[config.mk]
export PLATFORM = asap7
export DESIGN_NAME = sd_cmd_phy_flat
export DESIGN_NICKNAME = d
export VERILOG_FILES = /design/src/rtl/sd_cmd_phy_if.sv /design/src/rtl/sd_cmd_phy.sv /design/src/flat_wrapper.sv
export SDC_FILE = /design/constraint.sdc
export NUM_CORES = 1
export LEC_CHECK = 0
export ABC_AREA = 1
export BUFFER_PORTS_ARGS = -buffer_cell BUFx2_ASAP7_75t_R
export CORE_AREA = 1 1 23.3 23.5
export CORNER = TC
export CTS_CLUSTER_DIAMETER = 15
export DETAILED_ROUTE_END_ITERATION = 7
export DIE_AREA = 0 0 24.3 24.5
export PLACE_DENSITY = 0.77
export SLEW_MARGIN = 10
export SYNTH_ARGS = -nofsm -noshare
export SYNTH_HDL_FRONTEND = slang
export SYNTH_SLANG_ARGS = --single-unit
[constraint.sdc]
# times in ps, capacitances in fF
create_clock -name i_clk -period 478 [get_ports i_clk]
set_clock_uncertainty 10 [all_clocks]
set_input_delay 47.8 -clock i_clk [delete_from_list [all_inputs] [get_ports i_clk]]
set_output_delay 47.8 -clock i_clk [all_outputs]
set_load 10 [all_outputs]
[src/rtl/sd_cmd_phy_if.sv]
// Command/response handshake between the SD controller sequencer and the
// command-line PHY. Signal names keep the PHY-side i_/o_ direction affixes
// so they line up with the PHY datasheet.
interface sd_cmd_phy_if;
  logic         i_fast;
  logic         i_cmd_valid;
  logic         o_cmd_ready;
  logic [5:0]   i_cmd_index;
  logic [31:0]  i_cmd_arg;
  logic [1:0]   i_resp_type;
  logic         o_resp_valid;
  logic [5:0]   o_resp_index;
  logic [127:0] o_resp_data;
  logic         o_resp_crc_err;
  logic         o_resp_timeout;

  // controller side
  modport master (
    output i_fast, i_cmd_valid, i_cmd_index, i_cmd_arg, i_resp_type,
    input  o_cmd_ready, o_resp_valid, o_resp_index, o_resp_data,
           o_resp_crc_err, o_resp_timeout
  );

  // PHY side
  modport slave (
    input  i_fast, i_cmd_valid, i_cmd_index, i_cmd_arg, i_resp_type,
    output o_cmd_ready, o_resp_valid, o_resp_index, o_resp_data,
           o_resp_crc_err, o_resp_timeout
  );
endinterface

[src/rtl/sd_cmd_phy.sv]
// SD CMD-line engine: free-running sd_clk divider, 48-bit command
// serialiser with on-the-fly CRC7, response receiver (R1/R2/R3) with NCR
// timeout and CRC7 check, and an 8-clock NCC gap before completion.
module sd_cmd_phy #(
  parameter int INIT_HALF    = 125,
  parameter int FAST_HALF    = 2,
  parameter int RESP_TIMEOUT = 64
) (
  input  logic        i_clk,
  input  logic        i_rst_n,
  sd_cmd_phy_if.slave cmd,
  output logic        o_sd_clk,
  output logic        o_sd_cmd,
  output logic        o_sd_cmd_oe,
  input  logic        i_sd_cmd
);

  localparam int HW = $clog2((INIT_HALF > FAST_HALF) ? INIT_HALF : FAST_HALF) + 1;
  localparam int CW = $clog2(((RESP_TIMEOUT > 136) ? RESP_TIMEOUT : 136) + 1);

  typedef enum logic [2:0] {S_IDLE, S_TX, S_WAIT, S_RX, S_NCC} state_t;

  state_t         state_q, state_d;
  logic           ready_q, ready_d;
  logic [HW-1:0]  half_q, div_cnt;
  logic           sd_clk_q, tick, rise, fall;
  logic           accept;
  logic [1:0]     type_q;
  logic [39:0]    tx_sr;
  logic [6:0]     crc_q;
  logic [CW-1:0]  bit_cnt;
  logic [127:0]   rx_sr;
  logic           to_q;
  logic           sd_cmd_q, oe_q, tx_bit;
  logic           resp_valid_q, resp_crc_q, resp_to_q;
  logic [5:0]     resp_idx_q, resp_idx_d;
  logic [127:0]   resp_data_q, resp_data_d;
  logic           resp_crc_d;

  // serial CRC7, polynomial x^7 + x^3 + 1
  function automatic logic [6:0] crc7_step(input logic [6:0] c, input logic b);
    logic fb;
    fb = b ^ c[6];
    return {c[5:0], 1'b0} ^ (fb ? 7'h09 : 7'h00);
  endfunction

  // >= so a shorter ratio latched mid-count wraps at once instead of overrunning
  assign tick   = (div_cnt >= half_q - HW'(1));
  assign rise   = tick & ~sd_clk_q;
  assign fall   = tick &  sd_clk_q;
  assign accept = cmd.i_cmd_valid & ready_q & (state_q == S_IDLE);

  // free-running sd_clk half-period divider
  always_ff @(posedge i_clk or negedge i_rst_n) begin
    if (!i_rst_n) begin
      div_cnt  <= '0;
      sd_clk_q <= 1'b0;
    end else if (tick) begin
      div_cnt  <= '0;
      sd_clk_q <= ~sd_clk_q;
    end else begin
      div_cnt  <= div_cnt + HW'(1);
    end
  end

  // state register; ready is registered so it stays low while in reset
  always_ff @(posedge i_clk or negedge i_rst_n) begin
    if (!i_rst_n) begin
      state_q <= S_IDLE;
      ready_q <= 1'b0;
    end else begin
      state_q <= state_d;
      ready_q <= ready_d;
    end
  end

  // next-state logic, advanced only on sd_clk strobes
  always_comb begin
    state_d = state_q;
    case (state_q)
      S_IDLE: if (accept) state_d = S_TX;
      S_TX:   if (fall && bit_cnt == CW'(48))
                state_d = (type_q == 2'd0) ? S_NCC : S_WAIT;
      S_WAIT: if (rise) begin
                if (!i_sd_cmd)                            state_d = S_RX;
                else if (bit_cnt == CW'(RESP_TIMEOUT - 1)) state_d = S_NCC;
              end
      S_RX:   if (rise && bit_cnt == CW'(1)) state_d = S_NCC;
      S_NCC:  if (rise && bit_cnt == CW'(7)) state_d = S_IDLE;
      default: state_d = S_IDLE;
    endcase
  end

  // outputs: ready, next command bit, and the response fields at completion
  always_comb begin
    ready_d     = (state_d == S_IDLE);
    if (bit_cnt < CW'(40))      tx_bit = tx_sr[39];
    else if (bit_cnt < CW'(47)) tx_bit = crc_q[6];
    else                        tx_bit = 1'b1;
    resp_idx_d  = '0;
    resp_data_d = '0;
    resp_crc_d  = 1'b0;
    if (!to_q) begin
      case (type_q)
        2'd1: begin
          resp_idx_d  = rx_sr[45:40];
          resp_data_d = {96'b0, rx_sr[39:8]};
          resp_crc_d  = (crc_q != rx_sr[7:1]) || !rx_sr[0];
        end
        2'd2: resp_data_d = rx_sr;
        2'd3: begin
          resp_idx_d  = rx_sr[45:40];
          resp_data_d = {96'b0, rx_sr[39:8]};
        end
        default: ;
      endcase
    end
  end

  // datapath: frame shift/CRC, response capture, counters, result registers.
  // The card changes CMD on falling sd_clk, so the pad is half a period stable
  // at every rise strobe and is sampled directly.
  always_ff @(posedge i_clk or negedge i_rst_n) begin
    if (!i_rst_n) begin
      half_q       <= HW'(INIT_HALF);
      type_q       <= '0;
      tx_sr        <= '0;
      crc_q        <= '0;
      bit_cnt      <= '0;
      rx_sr        <= '0;
      to_q         <= 1'b0;
      sd_cmd_q     <= 1'b1;
      oe_q         <= 1'b1;
      resp_valid_q <= 1'b0;
      resp_idx_q   <= '0;
      resp_data_q  <= '0;
      resp_crc_q   <= 1'b0;
      resp_to_q    <= 1'b0;
    end else begin
      resp_valid_q <= 1'b0;
      case (state_q)
        S_IDLE: if (accept) begin
          half_q  <= cmd.i_fast ? HW'(FAST_HALF) : HW'(INIT_HALF);
          type_q  <= cmd.i_resp_type;
          tx_sr   <= {2'b01, cmd.i_cmd_index, cmd.i_cmd_arg};
          crc_q   <= '0;
          bit_cnt <= '0;
          rx_sr   <= '0;
          to_q    <= 1'b0;
        end
        S_TX: if (fall) begin
          if (bit_cnt == CW'(48)) begin
            // last bit has now been held a full period: release the line
            oe_q     <= 1'b1;
            sd_cmd_q <= 1'b1;
            bit_cnt  <= '0;
          end else begin
            oe_q     <= 1'b0;
            sd_cmd_q <= tx_bit;
            bit_cnt  <= bit_cnt + CW'(1);
            if (bit_cnt < CW'(40)) begin
              tx_sr <= {tx_sr[38:0], 1'b0};
              crc_q <= crc7_step(crc_q, tx_sr[39]);
            end else begin
              crc_q <= {crc_q[5:0], 1'b0};
            end
          end
        end
        S_WAIT: if (rise) begin
          if (!i_sd_cmd) begin
            // start bit is 0, so it leaves a zero CRC untouched
            bit_cnt <= (type_q == 2'd2) ? CW'(135) : CW'(47);
            crc_q   <= '0;
          end else if (bit_cnt == CW'(RESP_TIMEOUT - 1)) begin
            bit_cnt <= '0;
            to_q    <= 1'b1;
          end else begin
            bit_cnt <= bit_cnt + CW'(1);
          end
        end
        S_RX: if (rise) begin
          // bit_cnt is the number of bits still to come; > 8 covers bits 46:8
          rx_sr   <= {rx_sr[126:0], i_sd_cmd};
          if (bit_cnt > CW'(8)) crc_q <= crc7_step(crc_q, i_sd_cmd);
          bit_cnt <= bit_cnt - CW'(1);
        end
        S_NCC: if (rise) begin
          bit_cnt <= bit_cnt + CW'(1);
          if (bit_cnt == CW'(7)) begin
            resp_valid_q <= 1'b1;
            resp_idx_q   <= resp_idx_d;
            resp_data_q  <= resp_data_d;
            resp_crc_q   <= resp_crc_d;
            resp_to_q    <= to_q;
          end
        end
        default: ;
      endcase
    end
  end

  assign o_sd_clk           = sd_clk_q;
  assign o_sd_cmd           = sd_cmd_q;
  assign o_sd_cmd_oe        = oe_q;
  assign cmd.o_cmd_ready    = ready_q;
  assign cmd.o_resp_valid   = resp_valid_q;
  assign cmd.o_resp_index   = resp_idx_q;
  assign cmd.o_resp_data    = resp_data_q;
  assign cmd.o_resp_crc_err = resp_crc_q;
  assign cmd.o_resp_timeout = resp_to_q;

endmodule

[src/flat_wrapper.sv]
// flat-port wrapper written by rule: the top's interface ports become plain ports
module sd_cmd_phy_flat 
#(
  parameter int INIT_HALF    = 125,
  parameter int FAST_HALF    = 2,
  parameter int RESP_TIMEOUT = 64
)
  (i_clk, i_rst_n, o_sd_clk, o_sd_cmd, o_sd_cmd_oe, i_sd_cmd, cmd_i_fast, cmd_i_cmd_valid, cmd_i_cmd_index, cmd_i_cmd_arg, cmd_i_resp_type, cmd_o_cmd_ready, cmd_o_resp_valid, cmd_o_resp_index, cmd_o_resp_data, cmd_o_resp_crc_err, cmd_o_resp_timeout);
  sd_cmd_phy_if cmd_i ();
  input  logic i_clk;
  input  logic i_rst_n;
  output logic o_sd_clk;
  output logic o_sd_cmd;
  output logic o_sd_cmd_oe;
  input  logic i_sd_cmd;
  input wire logic [$bits(cmd_i.i_fast)-1:0] cmd_i_fast;
  input wire logic [$bits(cmd_i.i_cmd_valid)-1:0] cmd_i_cmd_valid;
  input wire logic [$bits(cmd_i.i_cmd_index)-1:0] cmd_i_cmd_index;
  input wire logic [$bits(cmd_i.i_cmd_arg)-1:0] cmd_i_cmd_arg;
  input wire logic [$bits(cmd_i.i_resp_type)-1:0] cmd_i_resp_type;
  output wire logic [$bits(cmd_i.o_cmd_ready)-1:0] cmd_o_cmd_ready;
  output wire logic [$bits(cmd_i.o_resp_valid)-1:0] cmd_o_resp_valid;
  output wire logic [$bits(cmd_i.o_resp_index)-1:0] cmd_o_resp_index;
  output wire logic [$bits(cmd_i.o_resp_data)-1:0] cmd_o_resp_data;
  output wire logic [$bits(cmd_i.o_resp_crc_err)-1:0] cmd_o_resp_crc_err;
  output wire logic [$bits(cmd_i.o_resp_timeout)-1:0] cmd_o_resp_timeout;
  assign cmd_i.i_fast = cmd_i_fast;
  assign cmd_i.i_cmd_valid = cmd_i_cmd_valid;
  assign cmd_i.i_cmd_index = cmd_i_cmd_index;
  assign cmd_i.i_cmd_arg = cmd_i_cmd_arg;
  assign cmd_i.i_resp_type = cmd_i_resp_type;
  assign cmd_o_cmd_ready = cmd_i.o_cmd_ready;
  assign cmd_o_resp_valid = cmd_i.o_resp_valid;
  assign cmd_o_resp_index = cmd_i.o_resp_index;
  assign cmd_o_resp_data = cmd_i.o_resp_data;
  assign cmd_o_resp_crc_err = cmd_i.o_resp_crc_err;
  assign cmd_o_resp_timeout = cmd_i.o_resp_timeout;
  sd_cmd_phy #(.INIT_HALF(INIT_HALF), .FAST_HALF(FAST_HALF), .RESP_TIMEOUT(RESP_TIMEOUT)) u_core (.i_clk(i_clk), .i_rst_n(i_rst_n), .cmd(cmd_i), .o_sd_clk(o_sd_clk), .o_sd_cmd(o_sd_cmd), .o_sd_cmd_oe(o_sd_cmd_oe), .i_sd_cmd(i_sd_cmd));
endmodule
# ---- Yosys cells after proc, flatten, opt, wreduce, memory -nomap -nowiden
# Index checks and enable logic that the tools add are counted.
dict set report totals {
  ff_bits 346
  in_bits 45
  wordCells 138
}
dict set report classes {
  n_addsub 4
  n_lt_le_gt_ge 4
  eq_ne 23
  n_mux 58
  n_bitwise 9
  n_reduce_logical 22
}
# op count
set op_table {}
lappend op_table {{$pmux 128 s2} 2}
lappend op_table {{$mux 128} 3}
lappend op_table {{$mux 40} 4}
lappend op_table {{$mux 8} 10}
lappend op_table {{$pmux 40 s2} 1}
lappend op_table {{$mux 7} 9}
lappend op_table {{$pmux 8 s5} 1}
lappend op_table {{$pmux 7 s4} 1}
lappend op_table {{$mux 3} 8}
lappend op_table {{$add 8x1->8 const B} 2}
lappend op_table {{$eq 8x6->1 const B} 2}
lappend op_table {{$lt 8x6->1 const B} 2}
lappend op_table {{$ne 2x1->1 const B} 8}
lappend op_table {{$sub 8x1->8 const B} 2}
lappend op_table {{$pmux 3 s5} 1}
lappend op_table {{$xor 7x7->7} 2}
lappend op_table {{$mux 1} 13}
lappend op_table {{$mux 6} 2}
lappend op_table {{$reduce_and 5->1} 2}
lappend op_table {{$eq 8x1->1 const B} 1}
lappend op_table {{$eq 8x3->1 const B} 1}
lappend op_table {{$ge 8x8->1} 1}
lappend op_table {{$gt 8x4->1 const B} 1}
lappend op_table {{$mux 4} 2}
lappend op_table {{other kinds (24)} 39}

# ---- Depth between registers and ports, before layout
# Gate-level depths: netlist of the first run.
dict set report logic_depth {
  depth_word 7
  depth_mapped 15
}

# ---- Least setup slack after synthesis of the first run
# OpenSTA, ideal clock, no wires.
dict set report synth_timing {
  path_type {reg-to-reg}
  from {reg u_core.half_q[5]}
  to {reg u_core.tx_sr[5]}
  setup_time_ps 18.8
  arrival_ps 344.1
  required_ps 449.2
  setup_slack_ps 105.1
  stages_incl_launch_ff 16
  path_cell_list {DFFASRHQNx1 -> INVx2 -> NAND2x1 -> NAND2x1 -> OAI21x1 -> NAND2x2 -> NOR2x2 -> BUFx6f -> AOI21x1 -> INVx1 -> NAND2x1 -> INVx2 -> BUFx6f -> BUFx6f -> NOR2x1 -> AO21x2}
}
dict set report synth_via {
  elab_chain_cells 5
}
# item line_no
set synth_rtl {}
lappend synth_rtl {{start, declared} sd_cmd_phy.sv:25} ;# logic [HW-1:0] half_q, div_cnt;
lappend synth_rtl {{start signal, assigned} sd_cmd_phy.sv:125} ;# half_q <= HW'(INIT_HALF);
lappend synth_rtl {{start signal, assigned} sd_cmd_phy.sv:143} ;# half_q <= cmd.i_fast ? HW'(FAST_HALF) : HW'(INIT_HALF);
lappend synth_rtl {{$sub 8x1->8} sd_cmd_phy.sv:48} ;# assign tick = (div_cnt >= half_q - HW'(1));
lappend synth_rtl {{$ge 8x8->1} sd_cmd_phy.sv:48}
lappend synth_rtl {{$and 1x1->1} sd_cmd_phy.sv:50} ;# assign fall = tick & sd_clk_q;
lappend synth_rtl {{$ne 2x1->1 (no line)} -}
lappend synth_rtl {{$reduce_and 5->1 (no line)} -}
lappend synth_rtl {{end signal, assigned} sd_cmd_phy.sv:145} ;# tx_sr <= {2'b01, cmd.i_cmd_index, cmd.i_cmd_arg};
lappend synth_rtl {{end signal, assigned} sd_cmd_phy.sv:162} ;# tx_sr <= {tx_sr[38:0], 1'b0};
lappend synth_rtl {{end, declared} sd_cmd_phy.sv:29} ;# logic [39:0] tx_sr;
# Every way passes these cells.
# A chain may end at the register's enable or synchronous reset.

# ---- Worst setup path after layout of the first run
dict set report layout_timing {
  from {reg u_core.half_q[5]}
  to {reg u_core.rx_sr[10]}
}
dict set report layout_via {
  elab_chain_cells 5
}
# item line_no
set layout_rtl {}
lappend layout_rtl {{$sub 8x1->8} sd_cmd_phy.sv:48}
lappend layout_rtl {{$ge 8x8->1} sd_cmd_phy.sv:48}
lappend layout_rtl {{$and 1x1->1} sd_cmd_phy.sv:49} ;# assign rise = tick & ~sd_clk_q;
lappend layout_rtl {{$ne 2x1->1 (no line)} -}
lappend layout_rtl {{$reduce_and 3->1 (no line)} -}
lappend layout_rtl {{end signal, assigned} sd_cmd_phy.sv:183} ;# rx_sr <= {rx_sr[126:0], i_sd_cmd};
lappend layout_rtl {{end, declared} sd_cmd_phy.sv:32} ;# logic [127:0] rx_sr;
# Every way passes these cells.

==> results.toml, run 1 <==
[setup_path]
cpLargestDelayFamily = "buffers and inverters"
path_class = "reg -> reg"
critical-path-slowest-cell = "DFFASRHQNx1"
crit_chain = "INVx2 -> NAND2x1 -> NAND2x1 -> OAI21x1 -> NAND2x2 -> NOR3x1 -> BUFx6f -> BUFx24 -> OA211x2 -> AO21x1"
cp_max_fo = 79
cp-end-kind = "register"
crit_buf_inv = 3
critical_path_arrival_ps = 536
crit_path_frequent_cell = "NAND2x1"
worstSetupStartpointType = "register"
crit_required_ps = 545
cpPeakStageDelay_ps = 86

[routing]
firstDrtPassIters = 4
antenna_left = 0
wl_m4_um = 529
m2_length_um = 1732
dr_wl_m3_um = 2463
wl_per_cell_um = 2.102
drtIter0Drc = 388
post_drt_via_cell_ratio = 7.196
via_count = 16710
post-route-drc-count = 0
drt-total-wl_um = 4881

[floorplan]
core_area_um2 = 498.6
start_util = 0.4900
num_rows = 83
dieHeight_um = 24.50
dieWidth_um = 24.30
io_pins = 186
dieArea_um2 = 595.4

[power]
leakage_nw = 204.1
p_total_mw = 1.833
p_per_area_nw_per_um2 = 6461
vdd.ir_drop.worst_mv = 3.533

[worst_hold_path]
hp-class = "in -> reg"

[timing]
fin_crit_ps = 469.0
maxSlewHeadroom = 0.2700
tns_ps = 0
hold_violations = 0
slew_violations = 0
worstMarginPinSlew_ps = 233.6
max_freq_mhz = 2132
min_period_over_period = 0.9812
setup_violations = 0
rsz0062_at_grt = "false"
worst_slack_ps = 8.970
hold_slack_ps = 1.969

[layout]
mostFrequentLayoutCells = "DFFASRHQNx1 (340), TIEHIx1 (340), INVx1 (316), BUFx2 (241), AO21x1 (210)"
syn_to_final_growth_pct = 16.15
final_cells = 2322
nFillCells = 2524
seq_area_um2 = 128.9
diodes = 0
drive_gt1_frac = 0.2407
nNetsFinal = 2189
multi_input_area_um2 = 91.24

[synth]
syn_avg_cell_area_um2 = 0.1499
yosys.area.top_type = "DFFASRHQNx1"
synth-seq-cells = 340
synth_fa_ha_area_frac = 0
synth_area_leaders = "DFFASRHQNx1 (53%), AO21x1 (7.5%), OA211x2 (6.2%), OAI22x1 (5.8%), INVx1 (5.7%)"
yosys_warnings = 1
yosysSeqAreaShare = 0.5276
synth_compound_area_frac = 0.2624
synth_top_area_share = 0.5276
synth-simple-area-share = 0.1019
syn-cell-area_um2 = 244.3
synth_comb_area_leader = "compound AO/OA/AOI/OAI gates"
yosysUniqueCellTypes = 35
synthCells = 1630
synth-xor-area-share = 0.009191

[cts]
clk_path_buf_depth = 3
clock-sinks = 340
cts-root-buf = "BUFx8"
cts_setup_buffers = 0
cts_tree = "done"
cts_buffers = 19
hold_buffers = 52
path_clk_slew_ps = 25
h-tree-depth = 1
clock_latency_ps = 89

[global_routing]
grt_max_degree = 170
grt_pass1_vias = 15174
gr-total-overflow = 0
grt_pass1_wl_um = 7779
track_usage = 0.09766

[run]
drv_cap = 0

[placed_design]
preCtsSetupSlack_ps = 49.59
gp_routability_congestion = 0.5451
dp_cells = 2231
dp_hpwl_um = 3253
io_buffer_count = 185

[run_status]
outcome = "completed"
## path summary, 6_finish.rpt
check,startpoint,end,slack [ps],cells after the start
max reg2reg,u_core.half_q[5],u_core.rx_sr[10],9,10
min,cmd_i_cmd_arg[6],u_core.tx_sr[6],2,4
min reg2reg,u_core.rx_sr[48],u_core.cmd.o_resp_data[48],40,1
max in group asynchronous,i_rst_n,u_core.tx_sr[15],320,5
min in group asynchronous,i_rst_n,u_core.rx_sr[39],9,4
max,u_core.half_q[5],u_core.rx_sr[10],9,10
## logic make-up after synthesis
logic type	after synthesis
XOR/XNOR	14
flip-flops	340
AO/OA/AOI/OAI	574
buffers and inverters	444
other	1
AND/OR/NAND/NOR	257
## where the power goes
group / switching [mW] / internal [mW]
Sequential: 0.0932 / 0.647
Combinational: 0.264 / 0.240
Clock: 0.297 / 0.292
## registers in the layout, indices dropped and copies added, names as in the netlist, 2 cells and up
name / flops
u_core.cmd.o_resp_index: 6
u_core.half_q: 2
u_core.type_q: 2
u_core.rx_sr: 128
u_core.div_cnt: 8
u_core.state_q: 3
u_core.cmd.o_resp_data: 128
u_core.tx_sr: 40
u_core.bit_cnt: 8
u_core.crc_q: 7
## cell type report
type,count,share of cell area
Tap cell,166,0.01706
Sequential cell,340,0.4542
Clock inverter,9,0.002980
Clock buffer,24,0.02261
Multi-Input combinational cell,845,0.3216
Timing Repair Buffer,273,0.07826
Inverter,325,0.05087
Tie cell,340,0.05241
## metrics by stage
stage	cell area (um^2)	util
floorplan	259.1	-
global placement	271.4	0.5444
detailed placement	271.4	0.5444
CTS	282.6	0.5668
global route	283.7	0.5691
finish	283.7	0.5691
## Yosys cell counts (all sizes together)
master / count
DFFASRHQN: 340
INV: 325
AO21: 240
NOR2: 137
OA211: 129
BUF: 119
OAI22: 98
AO22: 54
NAND2: 45
AND3: 31
AOI21: 30
AND2: 14
NAND3: 10
NOR3: 10
XOR2: 10
AO32: 9
OAI21: 9
AND4: 5
XNOR2: 4
AOI22: 3
OR3: 3
OA21: 2
OR2: 1
OR4: 1
TIEHI: 1
## worst reg2reg max path: cells and delay by family (launching register included)
family | cells | stage delay, ps
AO/OA/AOI/OAI | 3 | 131
buffers and inverters | 3 | 153
AND/OR/NAND/NOR | 4 | 78
flip-flops | 1 | 86
## metal layers
metal / share of wire / vias to the layer above / global-route usage
M3: 0.50 / 1077 / 0.2031
M4: 0.11 / 139 / 0.02078
M5: 0.032 / 0 / 0.01973
M7: 0 / - / 0
M2: 0.35 / 9409 / 0.2354
M6: 0 / 0 / 0
M1: - / 6085 / -
Note: power is estimated with default switching activity, not from simulation.
==> inputs of run 2 (changes only) <==
ABC_AREA = unset   (was 1)
CORE_AREA = 1 1 22.9 23.1   (was 1 1 23.3 23.5)
DIE_AREA = 0 0 23.9 24.1   (was 0 0 24.3 24.5)
HOLD_SLACK_MARGIN = 15.0   (was unset)
clock period = 600 ps   (was 478 ps; I/O delays follow)
==> results.toml, run 2 <==
[global_routing]
globalRoutem4Util = 0.01839
grt_max_degree = 93
grt_pass1_vias = 14642
gr-total-overflow = 0
grt_most_used_layer = "M2"
use_m2 = 0.2341
grt_pass1_wl_um = 7513
grtUsagem3 = 0.2013
track_usage = 0.09578

[timing]
maxSlewHeadroom = 0.1618
hold_violations = 0
fin_crit_ps = 512.3
min_period_over_period = 0.8538
tns_ps = 0
slew_violations = 0
worstMarginPinSlew_ps = 268.2
setup_violations = 0
rsz0062_at_grt = "false"
max_freq_mhz = 1952

[cts]
cts-root-buf = "BUFx8"
clock-sinks = 340
h-tree-depth = 1
clock_latency_ps = 91
cts_tree = "done"
clk_path_buf_depth = 3
cts_buffers = 20
path_clk_slew_ps = 16

[routing]
antenna_left = 0
drt-total-wl_um = 4606
drtIter0Drc = 521
dr_wl_m3_um = 2409
m2_length_um = 1677
post-route-drc-count = 0
post_drt_via_cell_ratio = 7.275
wl_per_cell_um = 2.122
firstDrtPassIters = 4
wl_m4_um = 405
via_count = 15793

[synth]
yosys_warnings = 1
yosysSeqAreaShare = 0.5455
synth_area_leaders = "DFFASRHQNx1 (55%), OAI22x1 (8.1%), OAI21x1 (7.0%), OR3x1 (5.6%), AO21x1 (3.3%)"
synth_flop_cell = "DFFASRHQNx1"
yosysMostFrequentCell = "DFFASRHQNx1"
synthCells = 1464
yosys.area.top_type = "DFFASRHQNx1"
syn_avg_cell_area_um2 = 0.1614
synth-seq-cells = 340
synth_top_area_share = 0.5455
synthArstFlopShare = 1.000
yosysUniqueCellTypes = 38
synth_commonest_cells = "DFFASRHQNx1 (340), INVx1 (169), OR3x1 (150)"
syn-cell-area_um2 = 236.3

[layout]
diodes = 0
final_cells = 2171
mostFrequentLayoutCells = "DFFASRHQNx1 (340), TIEHIx1 (340), BUFx2 (263), INVx1 (168), OR3x1 (150)"
nFillCells = 2345
nNetsFinal = 2040
syn_to_final_growth_pct = 17.06
finalCoreUtilization = 0.5783
drive_gt1_frac = 0.2200

[power]
switchingPower_uw = 272.5
p_per_area_nw_per_um2 = 3737
combPwrFrac = 0.047
p_total_mw = 1.034
p_int_uw = 761.0
leakage_nw = 235.1
power_frac_clock = 0.493
vdd.ir_drop.worst_mv = 3.989
switching_share = 0.2636
seq_power_share = 0.461

[setup_path]
cpLargestDelayFamily = "simple AND/OR/NAND/NOR gates"
crit_required_ps = 649
critical_path_arrival_ps = 562
crit_buf_inv = 1
cpPeakStageDelay_ps = 80
critical-path-slowest-cell = "DFFASRHQNx1"
cp-end-kind = "register"
crit_chain = "OR5x1 -> OR3x1 -> AO31x2 -> OR4x1 -> OR3x1 -> BUFx10 -> OAI22x1"
cp_max_fo = 92
worstSetupStartpointType = "register"
crit_path_frequent_cell = "OR3x1"
path_class = "reg -> reg"

[floorplan]
num_rows = 81
core_area_um2 = 478.3
dieWidth_um = 23.90
io_pins = 186
dieArea_um2 = 576.0
start_util = 0.4940
dieHeight_um = 24.10

[run]
drv_cap = 0

[worst_hold_path]
hp-class = "in -> reg"

[run_status]
outcome = "completed"

[placed_design]
dp_hpwl_um = 3043
dp_cells = 2057
io_buffer_count = 185
gp_routability_congestion = 0.5747
run 2: cell types whose count changed in the layout (fill, tap and decap cells not counted), sizes merged, moves of 17 or more:
cell | before | now
NAND2 | 45 | 62
OA211 | 129 | 12
OR3 | 3 | 150
OAI22 | 98 | 131
NOR2 | 137 | 41
INV | 334 | 176
AO21 | 240 | 89
BUF | 297 | 316
AO22 | 54 | 1
OA21 | 2 | 53
OAI21 | 9 | 142
run 2: stage by stage:
stage	setup WS (ps)	area, um^2	hold slack (ps)
finish	87.74	276.6	19.16
detailed placement	126.3	262.5	46.90
global route	84.07	276.6	15.55
floorplan	210.0	251.1	23.33
CTS	117.5	276.2	15.01
global placement	134.3	262.5	46.72
run 2: worst paths after layout:
| check | from | end | slack [ps] | depth (start not counted) |
|---|---|---|---|---|
| max | u_core.div_cnt[3] | u_core.cmd.o_resp_data[111] | 88 | 7 |
| min | cmd_i_cmd_arg[2] | u_core.tx_sr[2] | 19 | 4 |
| max reg2reg | u_core.div_cnt[3] | u_core.cmd.o_resp_data[111] | 88 | 7 |
| min reg2reg | u_core.cmd.o_resp_index[5] | u_core.cmd.o_resp_index[5] | 46 | 1 |
| max in group asynchronous | i_rst_n | u_core.div_cnt[5] | 458 | 5 |
| min in group asynchronous | i_rst_n | u_core.cmd.o_resp_data[41] | 34 | 5 |
run 2: area by class of cell:
type / instances / area, um^2 / share of cell area
clock buffer: 29 / 7.611 / 0.02752
inverter: 169 / 7.436 / 0.02688
multi-input combinational: 837 / 90.15 / 0.3259
tie: 340 / 14.87 / 0.05377
clock inverter: 7 / 0.6707 / 0.002425
timing repair buffer: 287 / 22.23 / 0.08039
sequential: 340 / 128.9 / 0.4660
tap: 162 / 4.724 / 0.01708
run 2: power by group through the flow:
| stage | registers [mW] | logic (mW) | clock network [mW] |
|---|---|---|---|
| finish | 0.476 | 0.0483 | 0.509 |
| global route | 0.475 | 0.0523 | 0.531 |
| floorplan | 0.489 | 0.0196 | 0 |
| detailed placement | 0.489 | 0.0389 | 0 |
| global placement | 0.489 | 0.0387 | 0 |
| CTS | 0.476 | 0.0469 | 0.515 |
run 2: cell families (layout without fill, tap and decap cells):
| logic type | count (synthesis) | in the layout | share of synthesized area |
|---|---|---|---|
| compound gates | 464 | 464 | 0.2353 |
| flops | 340 | 340 | 0.5455 |
| xor+xnor | 17 | 17 | 0.01154 |
| simple gates | 356 | 356 | 0.1347 |
| other cells | 1 | 340 | 0.0001851 |
| buf+inv | 286 | 492 | 0.07281 |
run 2: worst register-to-register path: stages, from the launching register on:
cell         delay (ps)
DFFASRHQNx1          80
OR5x1                65
OR3x1                37
AO31x2               35
OR4x1                69
OR3x1                47
BUFx10               38
OAI22x1             101
run 2: what timing repair did:
item / 4_1_cts / 5_1_grt
hold buffers: 73 / 5
endpoints found under the hold margin: 136 / 5
setup buffers: 0 / 0
run 2: per-layer routing:
| layer | vias up | share of wire |
|---|---|---|
| M1 | 5736 | - |
| M2 | 8999 | 0.36 |
| M3 | 929 | 0.52 |
| M4 | 129 | 0.088 |
| M5 | 0 | 0.025 |
| M6 | 0 | 0 |
| M7 | - | 0 |
==> inputs of run 3 (changes only) <==
PLACE_DENSITY = 0.8   (was 0.77)
clock period = 440 ps   (was 600 ps; I/O delays follow)
==> results.toml, run 3 (synthesis results as in run 2) <==
[layout]
finalCoreUtilization = 0.5930
nNetsFinal = 2114
syn_to_final_growth_pct = 20.03
final_cells = 2245
mostFrequentLayoutCells = "DFFASRHQNx1 (340), TIEHIx1 (340), BUFx2 (314), INVx1 (168), OR3x1 (150)"
stdcell_area_um2 = 283.6
diodes = 0
nFillCells = 2277
drive_gt1_frac = 0.2477

[routing]
drt-total-wl_um = 4764
via_count = 16246
post-route-drc-count = 0
post_drt_via_cell_ratio = 7.237
firstDrtPassIters = 4
drtIter0Drc = 418
antenna_left = 0
wl_per_cell_um = 2.122

[setup_path]
reg2reg_depth = 7
r2r-end = "u_core.cmd.o_resp_data[105]"
path_class = "reg -> reg"
r2r-start = "u_core.div_cnt[5]"
cp-end-kind = "register"
worstSetupStartpointType = "register"
critical_path_arrival_ps = 491
rrSetupSlack_ps = 2
cp_max_fo = 51
crit_required_ps = 494

[timing]
worstMarginPinSlew_ps = 204.5
hold_violations = 0
setup_violations = 0
rsz0062_at_grt = "false"
max_freq_mhz = 2285
worst_slack_ps = 2.296
slew_violations = 0
min_period_over_period = 0.9948
maxSlewHeadroom = 0.3609
fin_crit_ps = 437.7
tns_ps = 0

[cts]
clock_latency_ps = 95
path_clk_slew_ps = 26
clock-sinks = 340
cts_tree = "done"
cts_buffers = 20
cts-root-buf = "BUFx8"
h-tree-depth = 1
clk_path_buf_depth = 3

[run_status]
outcome = "completed"

[power]
switchingPower_uw = 393.7
combPwrFrac = 0.053
leakage_nw = 246.0
p_per_area_nw_per_um2 = 4940
vdd.ir_drop.worst_mv = 5.028
seq_power_share = 0.463
switching_share = 0.2810
p_int_mw = 1.007
power_frac_clock = 0.484

[run]
drv_cap = 0

[worst_hold_path]
hp-class = "in -> async"

[global_routing]
track_usage = 0.09838
gr-total-overflow = 0
grt_pass1_vias = 15128
grt_pass1_wl_um = 7704
grt_max_degree = 94

[floorplan]
start_util = 0.4940
num_rows = 81
core_area_um2 = 478.3
dieArea_um2 = 576.0
dieWidth_um = 23.90
io_pins = 186
dieHeight_um = 24.10

[placed_design]
preCtsSetupSlack_ps = 19.61
post_dp_cell_area_um2 = 265.3
dp_cells = 2077
dp_hpwl_um = 3124
gp_routability_congestion = 0.5757
io_buffer_count = 185
## run 3: cell count changes in the layout (fill, tap and decap cells not counted), moves of 2 or more
cell    before  now
BUFx10       8    4
BUFx24       0    2
BUFx8        7    5
INVx5        0    3
BUFx2      263  314
BUFx3       15   27
BUFx6f       5   13
## run 3: final cells by class
| cell class | count | area [um^2] | area share |
|---|---|---|---|
| well taps | 162 | 4.724 | 0.01666 |
| repair buffers | 361 | 28.99 | 0.1022 |
| clock buffers | 22 | 6.503 | 0.02293 |
| flip-flops and latches | 340 | 128.9 | 0.4545 |
| clock inverters | 14 | 2.056 | 0.007249 |
| tie cells | 340 | 14.87 | 0.05244 |
| inverters | 169 | 7.436 | 0.02622 |
| multi-input cells | 837 | 90.15 | 0.3179 |
## run 3: per-stage QoR
step / total power [mW] / hold WS, ps
floorplan: 0.6929 / 7.332
global placement: 0.7197 / 46.52
detailed placement: 0.7199 / 47.06
CTS: 1.407 / 15.36
global route: 1.437 / 15.41
finish: 1.401 / 16.86
## run 3: how the worst max path moves through the flow
stage	startpoint	to	slack, ps	cells after the start
floorplan	u_core.div_cnt[3]	u_core.cmd.o_resp_data[124]	50	9
global placement	u_core.div_cnt[2]	u_core.cmd.o_resp_data[107]	20	7
global route	u_core.div_cnt[5]	u_core.cmd.o_resp_data[105]	3	7
finish	u_core.div_cnt[5]	u_core.cmd.o_resp_data[105]	2	7
detailed placement	u_core.div_cnt[2]	u_core.cmd.o_resp_data[107]	20	7
CTS	u_core.div_cnt[2]	u_core.cmd.o_resp_data[106]	11	7
## run 3: power groups by stage
stage | registers, mW | logic, mW | clock network [mW]
2_1_floorplan | 0.666 | 0.0266 | 0
3_3_place_gp | 0.666 | 0.0536 | 0
3_5_place_dp | 0.666 | 0.0539 | 0
4_1_cts | 0.649 | 0.0725 | 0.686
5_1_grt | 0.647 | 0.0799 | 0.710
6_report | 0.648 | 0.0744 | 0.678
## run 3: timing repair
item | CTS | global route
endpoints found under the setup margin | 0 | 4
setup buffers | 0 | 1
endpoints found under the hold margin | 140 | 1
hold buffers | 130 | 1
## run 3: worst max-delay path, stage by stage (launching register included)
cell	delay, ps
DFFASRHQNx1	80
OR5x1	63
OR3x1	36
AO31x2	21
OR4x1	50
OR3x1	52
BUFx10	46
OAI22x1	26
## run 3: per-layer routing
metal	vias to the layer above	wire [um]	GRT usage
M7	-	0	0
M6	0	0	0
M5	0	120	0.01693
M4	141	477	0.01805
M3	1076	2495	0.2097
M2	9145	1670	0.2374
M1	5884	-	-
